**src/rtl/clock_gen_arbiter_if.sv**
```systemverilog
// Bundles the requester handshake and the clock-generator start/busy pair shared
// by clock_gen_arbiter and whatever drives it.
interface clock_gen_arbiter_if #(
  parameter int NUM_REQ = 2
);
  // Handshake: req[i] is a level held by requester i until it sees done with gnt[i]
  // set; gnt is one-hot for the whole burst, done/err pulse for one cycle at its
  // end, and gen_start is a single-cycle pulse answered by the generator's gen_busy.
  logic [NUM_REQ-1:0] req;
  logic [NUM_REQ-1:0] gnt;
  logic               done;
  logic               err;
  logic               busy;
  logic               gen_start;
  logic               gen_busy;

  modport master (
    output req,
    output gen_busy,
    input  gnt,
    input  done,
    input  err,
    input  busy,
    input  gen_start
  );

  modport slave (
    input  req,
    input  gen_busy,
    output gnt,
    output done,
    output err,
    output busy,
    output gen_start
  );
endinterface

```
**src/rtl/clock_gen_arbiter.sv**
```systemverilog
// Round-robin sharing of one burst clock generator between NUM_REQ requesters,
// with a start timeout when the generator never reports busy.
module clock_gen_arbiter #(
  parameter int NUM_REQ       = 2,
  parameter int START_TIMEOUT = 4
) (
  input  logic                  sys_clk,
  input  logic                  rst,
  clock_gen_arbiter_if.slave    bus,
  output logic [2:0]            state_dbg
);

  localparam int PW = (NUM_REQ > 1) ? $clog2(NUM_REQ) : 1;
  localparam int CW = $clog2(START_TIMEOUT + 1);

  typedef enum logic [2:0] {
    S_IDLE      = 3'd0,
    S_START     = 3'd1,
    S_WAIT_BUSY = 3'd2,
    S_RUN       = 3'd3,
    S_DONE      = 3'd4
  } state_e;

  state_e             state_q, state_n;
  logic [NUM_REQ-1:0] gnt_q, gnt_n;
  logic               start_q, start_n;
  logic               done_q, done_n;
  logic               err_q, err_n;
  logic               busy_q, busy_n;
  logic [PW-1:0]      last_q, last_n;
  logic [CW-1:0]      cnt_q, cnt_n;

  logic               pick_found;
  logic [PW-1:0]      pick_idx;

  // Scan upward from the requester after the last grant, wrapping around.
  always_comb begin : rr_scan
    int            idx;
    logic [PW-1:0] idx_v;
    pick_found = 1'b0;
    pick_idx   = '0;
    idx        = 0;
    idx_v      = '0;
    for (int k = 1; k <= NUM_REQ; k++) begin
      idx = int'(last_q) + k;
      if (idx >= NUM_REQ) idx = idx - NUM_REQ;
      idx_v = idx[PW-1:0];
      if (!pick_found && bus.req[idx_v]) begin
        pick_found = 1'b1;
        pick_idx   = idx_v;
      end
    end
  end

  always_comb begin
    state_n = state_q;
    gnt_n   = gnt_q;
    start_n = 1'b0;
    done_n  = 1'b0;
    err_n   = 1'b0;
    busy_n  = busy_q;
    last_n  = last_q;
    cnt_n   = cnt_q;
    case (state_q)
      S_IDLE: begin
        if (pick_found) begin
          state_n          = S_START;
          gnt_n            = '0;
          gnt_n[pick_idx]  = 1'b1;
          start_n          = 1'b1;
          busy_n           = 1'b1;
          last_n           = pick_idx;
        end
      end
      S_START: begin
        state_n = S_WAIT_BUSY;
        cnt_n   = '0;
      end
      S_WAIT_BUSY: begin
        if (bus.gen_busy) begin
          state_n = S_RUN;
        end else begin
          cnt_n = cnt_q + 1'b1;
          if (cnt_n == CW'(START_TIMEOUT)) begin
            state_n = S_DONE;
            done_n  = 1'b1;
            err_n   = 1'b1;
          end
        end
      end
      S_RUN: begin
        // Any low cycle ends the burst; the generator's busy is trusted as-is.
        if (!bus.gen_busy) begin
          state_n = S_DONE;
          done_n  = 1'b1;
        end
      end
      S_DONE: begin
        state_n = S_IDLE;
        gnt_n   = '0;
        busy_n  = 1'b0;
      end
      default: begin
        state_n = S_IDLE;
        gnt_n   = '0;
        busy_n  = 1'b0;
      end
    endcase
  end

  always_ff @(posedge sys_clk or negedge rst) begin
    if (!rst) begin
      state_q <= S_IDLE;
      gnt_q   <= '0;
      start_q <= 1'b0;
      done_q  <= 1'b0;
      err_q   <= 1'b0;
      busy_q  <= 1'b0;
      last_q  <= PW'(NUM_REQ - 1);
      cnt_q   <= '0;
    end else begin
      state_q <= state_n;
      gnt_q   <= gnt_n;
      start_q <= start_n;
      done_q  <= done_n;
      err_q   <= err_n;
      busy_q  <= busy_n;
      last_q  <= last_n;
      cnt_q   <= cnt_n;
    end
  end

  assign bus.gnt       = gnt_q;
  assign bus.gen_start = start_q;
  assign bus.done      = done_q;
  assign bus.err       = err_q;
  assign bus.busy      = busy_q;
  assign state_dbg     = state_q;

endmodule
```
**src/flat_wrapper.sv**
```systemverilog
// flat-port wrapper written by rule: the top's interface ports become plain ports
module clock_gen_arbiter_flat 
#(
  parameter int NUM_REQ       = 2,
  parameter int START_TIMEOUT = 4
)
  (sys_clk, rst, state_dbg, bus_req, bus_gen_busy, bus_gnt, bus_done, bus_err, bus_busy, bus_gen_start);
  clock_gen_arbiter_if #(.NUM_REQ(NUM_REQ)) bus_i ();
  input  logic sys_clk;
  input  logic rst;
  output logic [2:0] state_dbg;
  input wire logic [$bits(bus_i.req)-1:0] bus_req;
  input wire logic [$bits(bus_i.gen_busy)-1:0] bus_gen_busy;
  output wire logic [$bits(bus_i.gnt)-1:0] bus_gnt;
  output wire logic [$bits(bus_i.done)-1:0] bus_done;
  output wire logic [$bits(bus_i.err)-1:0] bus_err;
  output wire logic [$bits(bus_i.busy)-1:0] bus_busy;
  output wire logic [$bits(bus_i.gen_start)-1:0] bus_gen_start;
  assign bus_i.req = bus_req;
  assign bus_i.gen_busy = bus_gen_busy;
  assign bus_gnt = bus_i.gnt;
  assign bus_done = bus_i.done;
  assign bus_err = bus_i.err;
  assign bus_busy = bus_i.busy;
  assign bus_gen_start = bus_i.gen_start;
  clock_gen_arbiter #(.NUM_REQ(NUM_REQ), .START_TIMEOUT(START_TIMEOUT)) u_core (.sys_clk(sys_clk), .rst(rst), .bus(bus_i), .state_dbg(state_dbg));
endmodule
```
**config.mk**
```make
export PLATFORM = asap7
export DESIGN_NAME = clock_gen_arbiter_flat
export DESIGN_NICKNAME = d
export VERILOG_FILES = /design/src/rtl/clock_gen_arbiter_if.sv /design/src/rtl/clock_gen_arbiter.sv /design/src/flat_wrapper.sv
export SDC_FILE = /design/constraint.sdc
export NUM_CORES = 1
export LEC_CHECK = 0
export BUFFER_PORTS_ARGS = -buffer_cell BUFx2_ASAP7_75t_R
export CAP_MARGIN = 25
export CORE_MARGIN = 1.5
export CORE_UTILIZATION = 54
export CORNER = BC
export CTS_CLUSTER_SIZE = 12
export DETAILED_ROUTE_END_ITERATION = 16
export HOLD_SLACK_MARGIN = 2.0
export PLACE_DENSITY = 0.88
export SYNTH_ARGS = -nofsm -noshare
export SYNTH_HDL_FRONTEND = slang
export SYNTH_SLANG_ARGS = --single-unit
```
**constraint.sdc**
```tcl
# times in ps, capacitances in fF
create_clock -name sys_clk -period 130 [get_ports sys_clk]
set_input_delay 6.5 -clock sys_clk [delete_from_list [all_inputs] [get_ports sys_clk]]
set_output_delay 6.5 -clock sys_clk [all_outputs]
set_load 5 [all_outputs]
```
==> results.json, run 1 <==
{
  "worstSetupPathType": "reg2out",
  "area_growth_pct": 39.1,
  "cts_buffer_depth": 2,
  "syn_area_um2": 10.1,
  "root_buffer": "BUFx2",
  "power.net_switching_mw": 0.368,
  "violations": "negative setup slack",
  "core_um2": 17.3,
  "p_sw_share_pct": 40.2,
  "fp.dieH_um": 7.32,
  "wl_m4_um": 16,
  "postSynthCellCount": 70,
  "wl_per_cell_um": 1.40,
  "maxSlewViolCount": 0,
  "max-cap-violations": 0,
  "drtPass1Iterations": 2,
  "first_global_vias": 709,
  "synth-xor-area-share_pct": 0,
  "rows": 15,
  "synth_compound_area_share_pct": 18.5,
  "final-setup-viol-count": 3,
  "cts_buffers": 3,
  "ir_worst_vdd_uv": 16400,
  "status": "finished with violations",
  "drt_iter0_drc": 23,
  "ios": 14,
  "avgViaCountPerCell": 5.62,
  "layout_commonest_cell": "BUFx2",
  "port_buffers": 13,
  "routabilityCongestion": 0.489,
  "post-place-ws_ps": -1.42,
  "vias": 781,
  "grt_overflow_total": 0,
  "wl_m3_um": 101,
  "postRouteAntennaNets": 0,
  "power_frac_seq_pct": 28.0,
  "power.share.clock_pct": 9.8,
  "final_nets": 115,
  "post-dp-hpwl_um": 138,
  "cp-end-kind": "output pin",
  "stdcell_area_um2": 14.0,
  "synth_seq_cells": 13,
  "synthTopCellsByArea": "DFFASRHQNx1 (49%), INVx1 (5.6%), OA21x2 (5.1%)",
  "fin_ws_ps": -1.14,
  "cts_tree": "built",
  "grt_use_total_pct": 4.64,
  "yosys_warnings": 1,
  "syn_area_per_cell_um2": 0.144,
  "cts_sinks": 13,
  "ys_types": 20,
  "synth_fa_ha_area_share_pct": 0,
  "p_leak_nw": 7.09,
  "yosysTopAreaCell": "DFFASRHQNx1",
  "dieArea_um2": 53.6,
  "antenna_cells": 0,
  "start_kind": "flip-flop",
  "fin_crit_ps": 131,
  "placed_cell_area_um2": 12.5,
  "synthSimpleGateAreaFrac_pct": 21.6,
  "drive_gt1_share_pct": 48.6,
  "grt_pass1_wl_um": 299,
  "max_freq_ghz": 7.63,
  "arrival_ps": 125,
  "crit_path_max_fanout": 5,
  "rsz0062_at_grt": "yes",
  "synth_comb_area_leader": "simple AND/OR/NAND/NOR gates",
  "h-tree-depth": 1,
  "final-hold-violation-count": 0,
  "worst_ep_required_time_ps": 124,
  "finalCritPeriodShare_pct": 101,
  "cts.clk_slew.worst_paths_ps": 17,
  "p_int_mw": 0.548,
  "clock_latency_ps": 31,
  "m2_length_um": 67,
  "start_util_pct": 58.3,
  "synth_top_area_share_pct": 48.9,
  "hold_path_class": "in2reg",
  "die_w_um": 7.32,
  "r2r_slack_ps": -0.09,
  "p_per_area_nw_per_um2": 65400,
  "layout_common_cells": "BUFx2 (19), DFFASRHQNx1 (13), TIEHIx1 (13)",
  "skew_ps": 1.74,
  "grt_max_degree": 14,
  "slew_headroom_pct": 86.9,
  "worst_pin_slew_ps": 41.9,
  "fin_util_pct": 81.1,
  "seq_area_frac_synth_pct": 48.9,
  "drc": 0,
  "pwr-share-comb_pct": 62.3,
  "fillCellCount": 77,
  "drt_wl_total_um": 194
}
registers in the layout, summed over array words and instances (netlist names):
signal / cells
u_core.bus.err: 1
u_core.cnt_q: 3
u_core.last_q: 1
u_core.bus.gnt: 2
u_core.bus.done: 1
u_core.state_dbg: 3
u_core.bus.busy: 1
u_core.bus.gen_start: 1
cell type report:
| cell class | count | area [um^2] | share of cell area (%) |
|---|---|---|---|
| Tap cell | 30 | 0.875 | 6.24 |
| Clock buffer | 4 | 0.292 | 2.08 |
| Inverter | 14 | 0.642 | 4.58 |
| Sequential cell | 13 | 4.93 | 35.2 |
| Tie cell | 13 | 0.569 | 4.06 |
| Timing Repair Buffer | 26 | 2.38 | 17.0 |
| Multi-Input combinational cell | 39 | 4.33 | 30.9 |
power by group through the flow:
stage	registers (mW)	logic [mW]	clock network (mW)
floorplan	0.252	0.400	0
global placement	0.258	0.474	0
detailed placement	0.260	0.476	0
CTS	0.257	0.501	0.0894
global route	0.259	0.589	0.0953
finish	0.256	0.571	0.0896
kinds of logic after synthesis:
| logic type | after synthesis |
|---|---|
| and+or+nand+nor | 23 |
| AOI/OAI and AO/OA | 16 |
| DFF | 13 |
| other | 1 |
| buffers and inverters | 17 |
critical path, cell delays in order, from the launching register on:
cell	delay, ps
DFFASRHQNx1	56
INVx1	17
BUFx3	20
timing repair:
action	in CTS	in global routing
gates resized for setup	3	9
setup buffers	1	3
setup endpoints to repair	4	8
pin swaps	1	3
hold buffers	5	0
hold endpoints to repair	17	0
worst paths after layout:
kind                                  endpoint  cells after the start           startpoint
max reg2reg                u_core.state_dbg[0]                      4  u_core.state_dbg[0]
min reg2reg                  u_core.bus.gnt[1]                      2    u_core.bus.gnt[1]
max in group asynchronous        u_core.last_q                      4                  rst
min                            u_core.cnt_q[0]                      3         bus_gen_busy
min in group asynchronous      u_core.bus.done                      4                  rst
max                               state_dbg[2]                      2  u_core.state_dbg[2]
synth_stat cells:
cell	instances
NOR2x1	4
NAND2x1	5
AO21x1	2
OR3x2	1
OR2x2	4
TIEHIx1	1
OA21x2	5
OA211x2	4
INVx2	1
AND3x1	2
OR3x1	2
OAI22x1	1
INVx1	13
AND3x4	1
BUFx6f	3
DFFASRHQNx1	13
AND2x2	3
OA31x2	1
AND5x1	1
AO32x1	3
per-stage QoR:
step | total power [mW] | setup TNS [ps] | std cells | hold slack, ps
finish | 0.917 | -1.26 | 139 | 5.70
global placement | 0.732 | -0.915 | 126 | 11.2
global route | 0.943 | -14.5 | 139 | 4.62
floorplan | 0.652 | 0 | 82 | -19.3
CTS | 0.847 | -6.94 | 136 | 4.96
detailed placement | 0.736 | -1.42 | 126 | 11.2
metal layers:
metal | global-route usage (%) | vias to the layer above | share of wire, %
M7 | 0 | - | 0
M6 | 0 | 0 | 0
M5 | 2.39 | 0 | 4.6
M4 | 1.95 | 13 | 8.2
M3 | 9.57 | 53 | 52
M2 | 8.77 | 422 | 35
M1 | - | 293 | -
Note: power is estimated with default switching activity, not from simulation.
==> inputs of run 2 (changes only) <==
--- a/config.mk
+++ b/config.mk
@@ -7,8 +7,10 @@
 export LEC_CHECK = 0
 export BUFFER_PORTS_ARGS = -buffer_cell BUFx2_ASAP7_75t_R
 export CAP_MARGIN = 25
+export CELL_PAD_IN_SITES_DETAIL_PLACEMENT = 2
+export CELL_PAD_IN_SITES_GLOBAL_PLACEMENT = 2
 export CORE_MARGIN = 1.5
-export CORE_UTILIZATION = 54
+export CORE_UTILIZATION = 36
 export CORNER = BC
 export CTS_CLUSTER_SIZE = 12
 export DETAILED_ROUTE_END_ITERATION = 16
==> run 2 against run 1 <==
The flow still finishes with violations (negative setup slack). Sequential cell count is the same. Critical path depth increased by 3. Hold slack is essentially flat. Sequential share of layout area fell by 2.7 points. Non-clock buffer count is 6 higher. Clock skew up 0.14 ps. First-iteration DRC count decreased by 52%. Die area is 28% higher. Clock-buffer cell count unchanged. Setup slack got worse by 7.1 ps. Fmax is 5.1% lower. Cell area rose by 8.2%. Largest cell class unchanged.
==> results.json, run 2 (synthesized netlist as in run 1, its figures left out) <==
{
  "status": "finished with violations",
  "violations": "negative setup slack",
  "cp-end-kind": "flip-flop",
  "hp-start": "bus_gen_busy",
  "fp.dieH_um": 8.29,
  "post-dp-hpwl_um": 181,
  "avgViaCountPerCell": 5.57,
  "ir_worst_vdd_uv": 24200,
  "wl_per_cell_um": 2.06,
  "cts.clk_slew.worst_paths_ps": 19,
  "r2r_slack_ps": -8,
  "worstSetupPathType": "reg2reg",
  "hold_path_class": "in2reg",
  "final_nets": 121,
  "cp_num_buf_inv": 2,
  "worstSetupStartpoint": "u_core.state_dbg[2]",
  "stdcell_count": 153,
  "p_per_area_nw_per_um2": 69400,
  "final-hold-violation-count": 0,
  "worst_pin_slew_ps": 42.9,
  "crit_family": "flip-flops",
  "start_util_pct": 37.5,
  "antenna_cells": 0,
  "max_freq_ghz": 7.23,
  "final-setup-viol-count": 11,
  "drt_wl_total_um": 315,
  "grt_max_degree": 14,
  "core_um2": 26.9,
  "place_inst": 135,
  "power.share.clock_pct": 12.9,
  "grt_pass1_wl_um": 454,
  "skew_ps": 1.88,
  "r2r-end": "u_core.cnt_q[2]",
  "p_int_mw": 0.637,
  "reg2reg_depth": 5,
  "maxSlewViolCount": 0,
  "grt_overflow_total": 0,
  "drt_iter0_drc": 11,
  "cp_slowest_stage_delay_ps": 46,
  "post-place-ws_ps": -1.40,
  "clock_latency_ps": 31,
  "ios": 14,
  "fin_util_pct": 56.4,
  "die_w_um": 8.29,
  "drc": 0,
  "arrival_ps": 158,
  "cts_tree": "built",
  "rr_startpoint": "u_core.state_dbg[2]",
  "layout_common_cells": "BUFx2 (18), DFFASRHQNx1 (13), TIEHIx1 (13)",
  "max-cap-violations": 0,
  "vias": 852,
  "p_sw_share_pct": 39.5,
  "power_mw": 1.05,
  "p_leak_nw": 8.11,
  "grt_use_total_pct": 5.36,
  "power.net_switching_mw": 0.415,
  "drive_gt1_share_pct": 52.2,
  "holdWs_ps": 5.73,
  "first_global_vias": 816,
  "cts_sinks": 13,
  "crit_path_max_fanout": 6,
  "h-tree-depth": 1,
  "slew_headroom_pct": 86.6,
  "cp.depth": 5,
  "fillCellCount": 185,
  "start_kind": "flip-flop",
  "postRouteAntennaNets": 0,
  "finalCritPeriodShare_pct": 106,
  "fin_ws_ps": -8.23,
  "routabilityCongestion": 0.499,
  "worst_ep_required_time_ps": 150,
  "root_buffer": "BUFx2",
  "crit_end": "u_core.cnt_q[2]",
  "rsz0062_at_grt": "yes",
  "cts_buffer_depth": 2,
  "pwr-share-comb_pct": 62.7,
  "fin_crit_ps": 138,
  "layout_commonest_cell": "BUFx2",
  "area_growth_pct": 50.5,
  "port_buffers": 13,
  "power_frac_seq_pct": 24.4,
  "crit_chain": "BUFx3 -> BUFx3 -> NAND2x1 -> OR3x1 -> AO32x1",
  "rows": 19,
  "dieArea_um2": 68.7,
  "cts_buffers": 3,
  "cpMostUsedCell": "BUFx3",
  "slowest_stage": "DFFASRHQNx1",
  "drtPass1Iterations": 2
}
run 2: stage by stage:
| stage | TNS, ps | instance area [um^2] |
|---|---|---|
| floorplan | 0 | 10.6 |
| global placement | 0 | 12.8 |
| detailed placement | -2.72 | 12.8 |
| CTS | -24.0 | 14.7 |
| global route | -64.4 | 15.2 |
| finish | -46.7 | 15.2 |
run 2: power by group through the flow:
stage | sequential (mW) | clock, mW | combinational [mW]
after floorplan | 0.252 | 0 | 0.400
after global placement | 0.258 | 0 | 0.485
after detailed placement | 0.261 | 0 | 0.495
after CTS | 0.254 | 0.134 | 0.596
after global routing | 0.258 | 0.140 | 0.679
final | 0.256 | 0.136 | 0.660
run 2: final cells by class:
| type | count | area, um^2 | area share, % |
|---|---|---|---|
| well taps | 38 | 1.11 | 7.31 |
| inverters | 14 | 0.700 | 4.62 |
| tie cells | 13 | 0.569 | 3.75 |
| flip-flops and latches | 13 | 4.93 | 32.5 |
| repair buffers | 32 | 2.99 | 19.7 |
| multi-input cells | 39 | 4.42 | 29.1 |
| clock buffers | 4 | 0.452 | 2.98 |
run 2: worst min-delay path by stage:
| stage | endpoint | slack [ps] | cells after the start |
|---|---|---|---|
| 2_1_floorplan | u_core.last_q | -19 | 0 |
| 3_3_place_gp | u_core.cnt_q[0] | 11 | 1 |
| 3_5_place_dp | u_core.cnt_q[1] | 11 | 1 |
| 4_1_cts | u_core.cnt_q[0] | 5 | 3 |
| 5_1_grt | u_core.cnt_q[0] | 6 | 3 |
| 6_report | u_core.cnt_q[0] | 6 | 3 |
run 2: routing by layer:
layer  part of all wire (%)  wire (um)  track usage, %  vias up
M1                        -          -               -      305
M2                       36        114            10.6      487
M3                       54        169            12.3       48
M4                      6.7         21            1.62       12
M5                      2.9          9            1.22        0
M6                        0          0               0        0
M7                        0          0               0        -
run 2: worst register-to-register path: cells and delay by family (launching register included):
kind                   cells  stage delay, ps
flip-flops                 1              46
AO/OA/AOI/OAI              1              18
buffers and inverters      2              35
AND/OR/NAND/NOR            2              28
run 2: what timing repair did:
item,in CTS,in global routing
hold buffers,5,0
setup buffers,5,4
pin swaps,4,4
resized for setup,16,4
endpoints found under the setup margin,8,13
endpoints found under the hold margin,17,0
==> inputs of run 3 (changes only) <==
--- a/config.mk
+++ b/config.mk
@@ -15,7 +15,8 @@
 export CTS_CLUSTER_SIZE = 12
 export DETAILED_ROUTE_END_ITERATION = 16
 export HOLD_SLACK_MARGIN = 2.0
-export PLACE_DENSITY = 0.88
+export PLACE_DENSITY_LB_ADDON = 0.1
+export REMOVE_ABC_BUFFERS = 1
 export SYNTH_ARGS = -nofsm -noshare
 export SYNTH_HDL_FRONTEND = slang
 export SYNTH_SLANG_ARGS = --single-unit
==> run 3 against run 2 <==
The flow still finishes with violations (negative setup slack). Combinational power fell by 13%. Die area unchanged. Total power shrank 13%. Fmax is 2.9% higher. Clock skew grew 0.26 ps. Cell count fell by 2.6%.
==> results.json, run 3 (synthesized netlist as in run 1, its figures left out) <==
{
  "skew_ps": 2.14,
  "fin_crit_ps": 134,
  "drc": 0,
  "clock_latency_ps": 31,
  "hold_path_class": "in2reg",
  "cp-end-kind": "flip-flop",
  "worst_ep_required_time_ps": 150,
  "antenna_cells": 0,
  "routabilityCongestion": 0.508,
  "ir_worst_vdd_uv": 19300,
  "h-tree-depth": 1,
  "drtPass1Iterations": 2,
  "dieArea_um2": 68.7,
  "layout_commonest_cell": "BUFx2",
  "final-setup-viol-count": 5,
  "placed_cell_area_um2": 12.8,
  "cts.clk_slew.worst_paths_ps": 18,
  "p_leak_nw": 7.04,
  "core_um2": 26.9,
  "wl_m3_um": 133,
  "finalCritPeriodShare_pct": 103,
  "stdcell_area_um2": 14.2,
  "start_util_pct": 37.5,
  "layout_common_cells": "BUFx2 (19), DFFASRHQNx1 (13), TIEHIx1 (13)",
  "wl_per_cell_um": 1.62,
  "grt_use_total_pct": 4.36,
  "port_buffers": 13,
  "ios": 14,
  "drive_gt1_share_pct": 49.5,
  "violations": "negative setup slack",
  "worst_pin_slew_ps": 43.3,
  "fin_ws_ps": -4.36,
  "final-hold-violation-count": 0,
  "place_inst": 135,
  "vias": 743,
  "grt_overflow_total": 0,
  "p_per_area_nw_per_um2": 64900,
  "fin_util_pct": 52.7,
  "final_nets": 117,
  "stdcell_count": 149,
  "start_kind": "flip-flop",
  "grt_max_degree": 14,
  "slew_headroom_pct": 86.5,
  "drt_wl_total_um": 241,
  "cts_buffer_depth": 2,
  "avgViaCountPerCell": 4.99,
  "max-cap-violations": 0,
  "cts_buffers": 3,
  "power_mw": 0.919,
  "drt_iter0_drc": 13,
  "root_buffer": "BUFx2",
  "area_growth_pct": 40.5,
  "grt_pass1_wl_um": 364,
  "cts_tree": "built",
  "fp.dieH_um": 8.29,
  "wl_m4_um": 17,
  "status": "finished with violations",
  "cts_sinks": 13,
  "die_w_um": 8.29,
  "maxSlewViolCount": 0,
  "post-place-ws_ps": -1.11,
  "postRouteAntennaNets": 0,
  "post-dp-hpwl_um": 182,
  "first_global_vias": 759,
  "arrival_ps": 154,
  "m2_length_um": 83,
  "rsz0062_at_grt": "yes",
  "rows": 19,
  "crit_path_max_fanout": 10,
  "max_freq_ghz": 7.44,
  "worstSetupPathType": "reg2reg"
}
[run 3: layout make-up]
cell class	instances	area, um^2
multi-input combinational	39	4.10
tap	38	1.11
sequential	13	4.93
inverter	14	0.671
fill	207	12.7
timing repair buffer	28	2.49
clock buffer	4	0.292
tie	13	0.569
[run 3: critical path, cell delays in order, from the launching register on]
cell         delay, ps
DFFASRHQNx1         44
BUFx6f              18
AND2x2              18
AND5x1              30
OR3x2               13
[run 3: worst paths after layout]
kind / slack [ps] / cells after the start / to / start
setup reg to reg: -4 / 4 / u_core.cnt_q[1] / u_core.state_dbg[0]
max in group asynchronous: 92 / 4 / u_core.last_q / rst
hold / removal: 5 / 3 / u_core.cnt_q[0] / bus_gen_busy
hold reg to reg: 48 / 2 / u_core.bus.gnt[1] / u_core.bus.gnt[1]
setup / recovery: -4 / 4 / u_core.cnt_q[1] / u_core.state_dbg[0]
min in group asynchronous: 12 / 4 / u_core.cnt_q[0] / rst
[run 3: report_power, final]
part | internal, mW | total (mW) | switching (mW) | leakage, nW
combinational | 0.289 | 0.572 | 0.283 | 5.44
clock | 0.0409 | 0.0906 | 0.0496 | 0.174
sequential | 0.218 | 0.257 | 0.0382 | 1.43
[run 3: layer usage]
metal	track usage (%)	vias up	share of wire (%)
M7	0	-	0
M6	0	0	0
M5	1.71	0	2.9
M4	1.80	8	7.1
M3	9.92	30	55
M2	7.66	408	34
M1	-	297	-
[run 3: what timing repair did]
| item | CTS | global route |
|---|---|---|
| setup buffers | 1 | 4 |
| hold buffers | 5 | 0 |
| pin swaps | 0 | 2 |
| hold endpoints to repair | 17 | 0 |
| gates resized for setup | 4 | 8 |
| setup endpoints to repair | 8 | 12 |
| gates cloned | 0 | 0 |
[run 3: stage by stage]
stage | hold slack [ps] | setup TNS (ps)
2_1_floorplan | -19.3 | -70.8
4_1_cts | 4.17 | -12.6
3_3_place_gp | 11.0 | -0.0550
5_1_grt | 4.32 | -32.0
6_report | 4.87 | -12.7
3_5_place_dp | 10.9 | -2.02
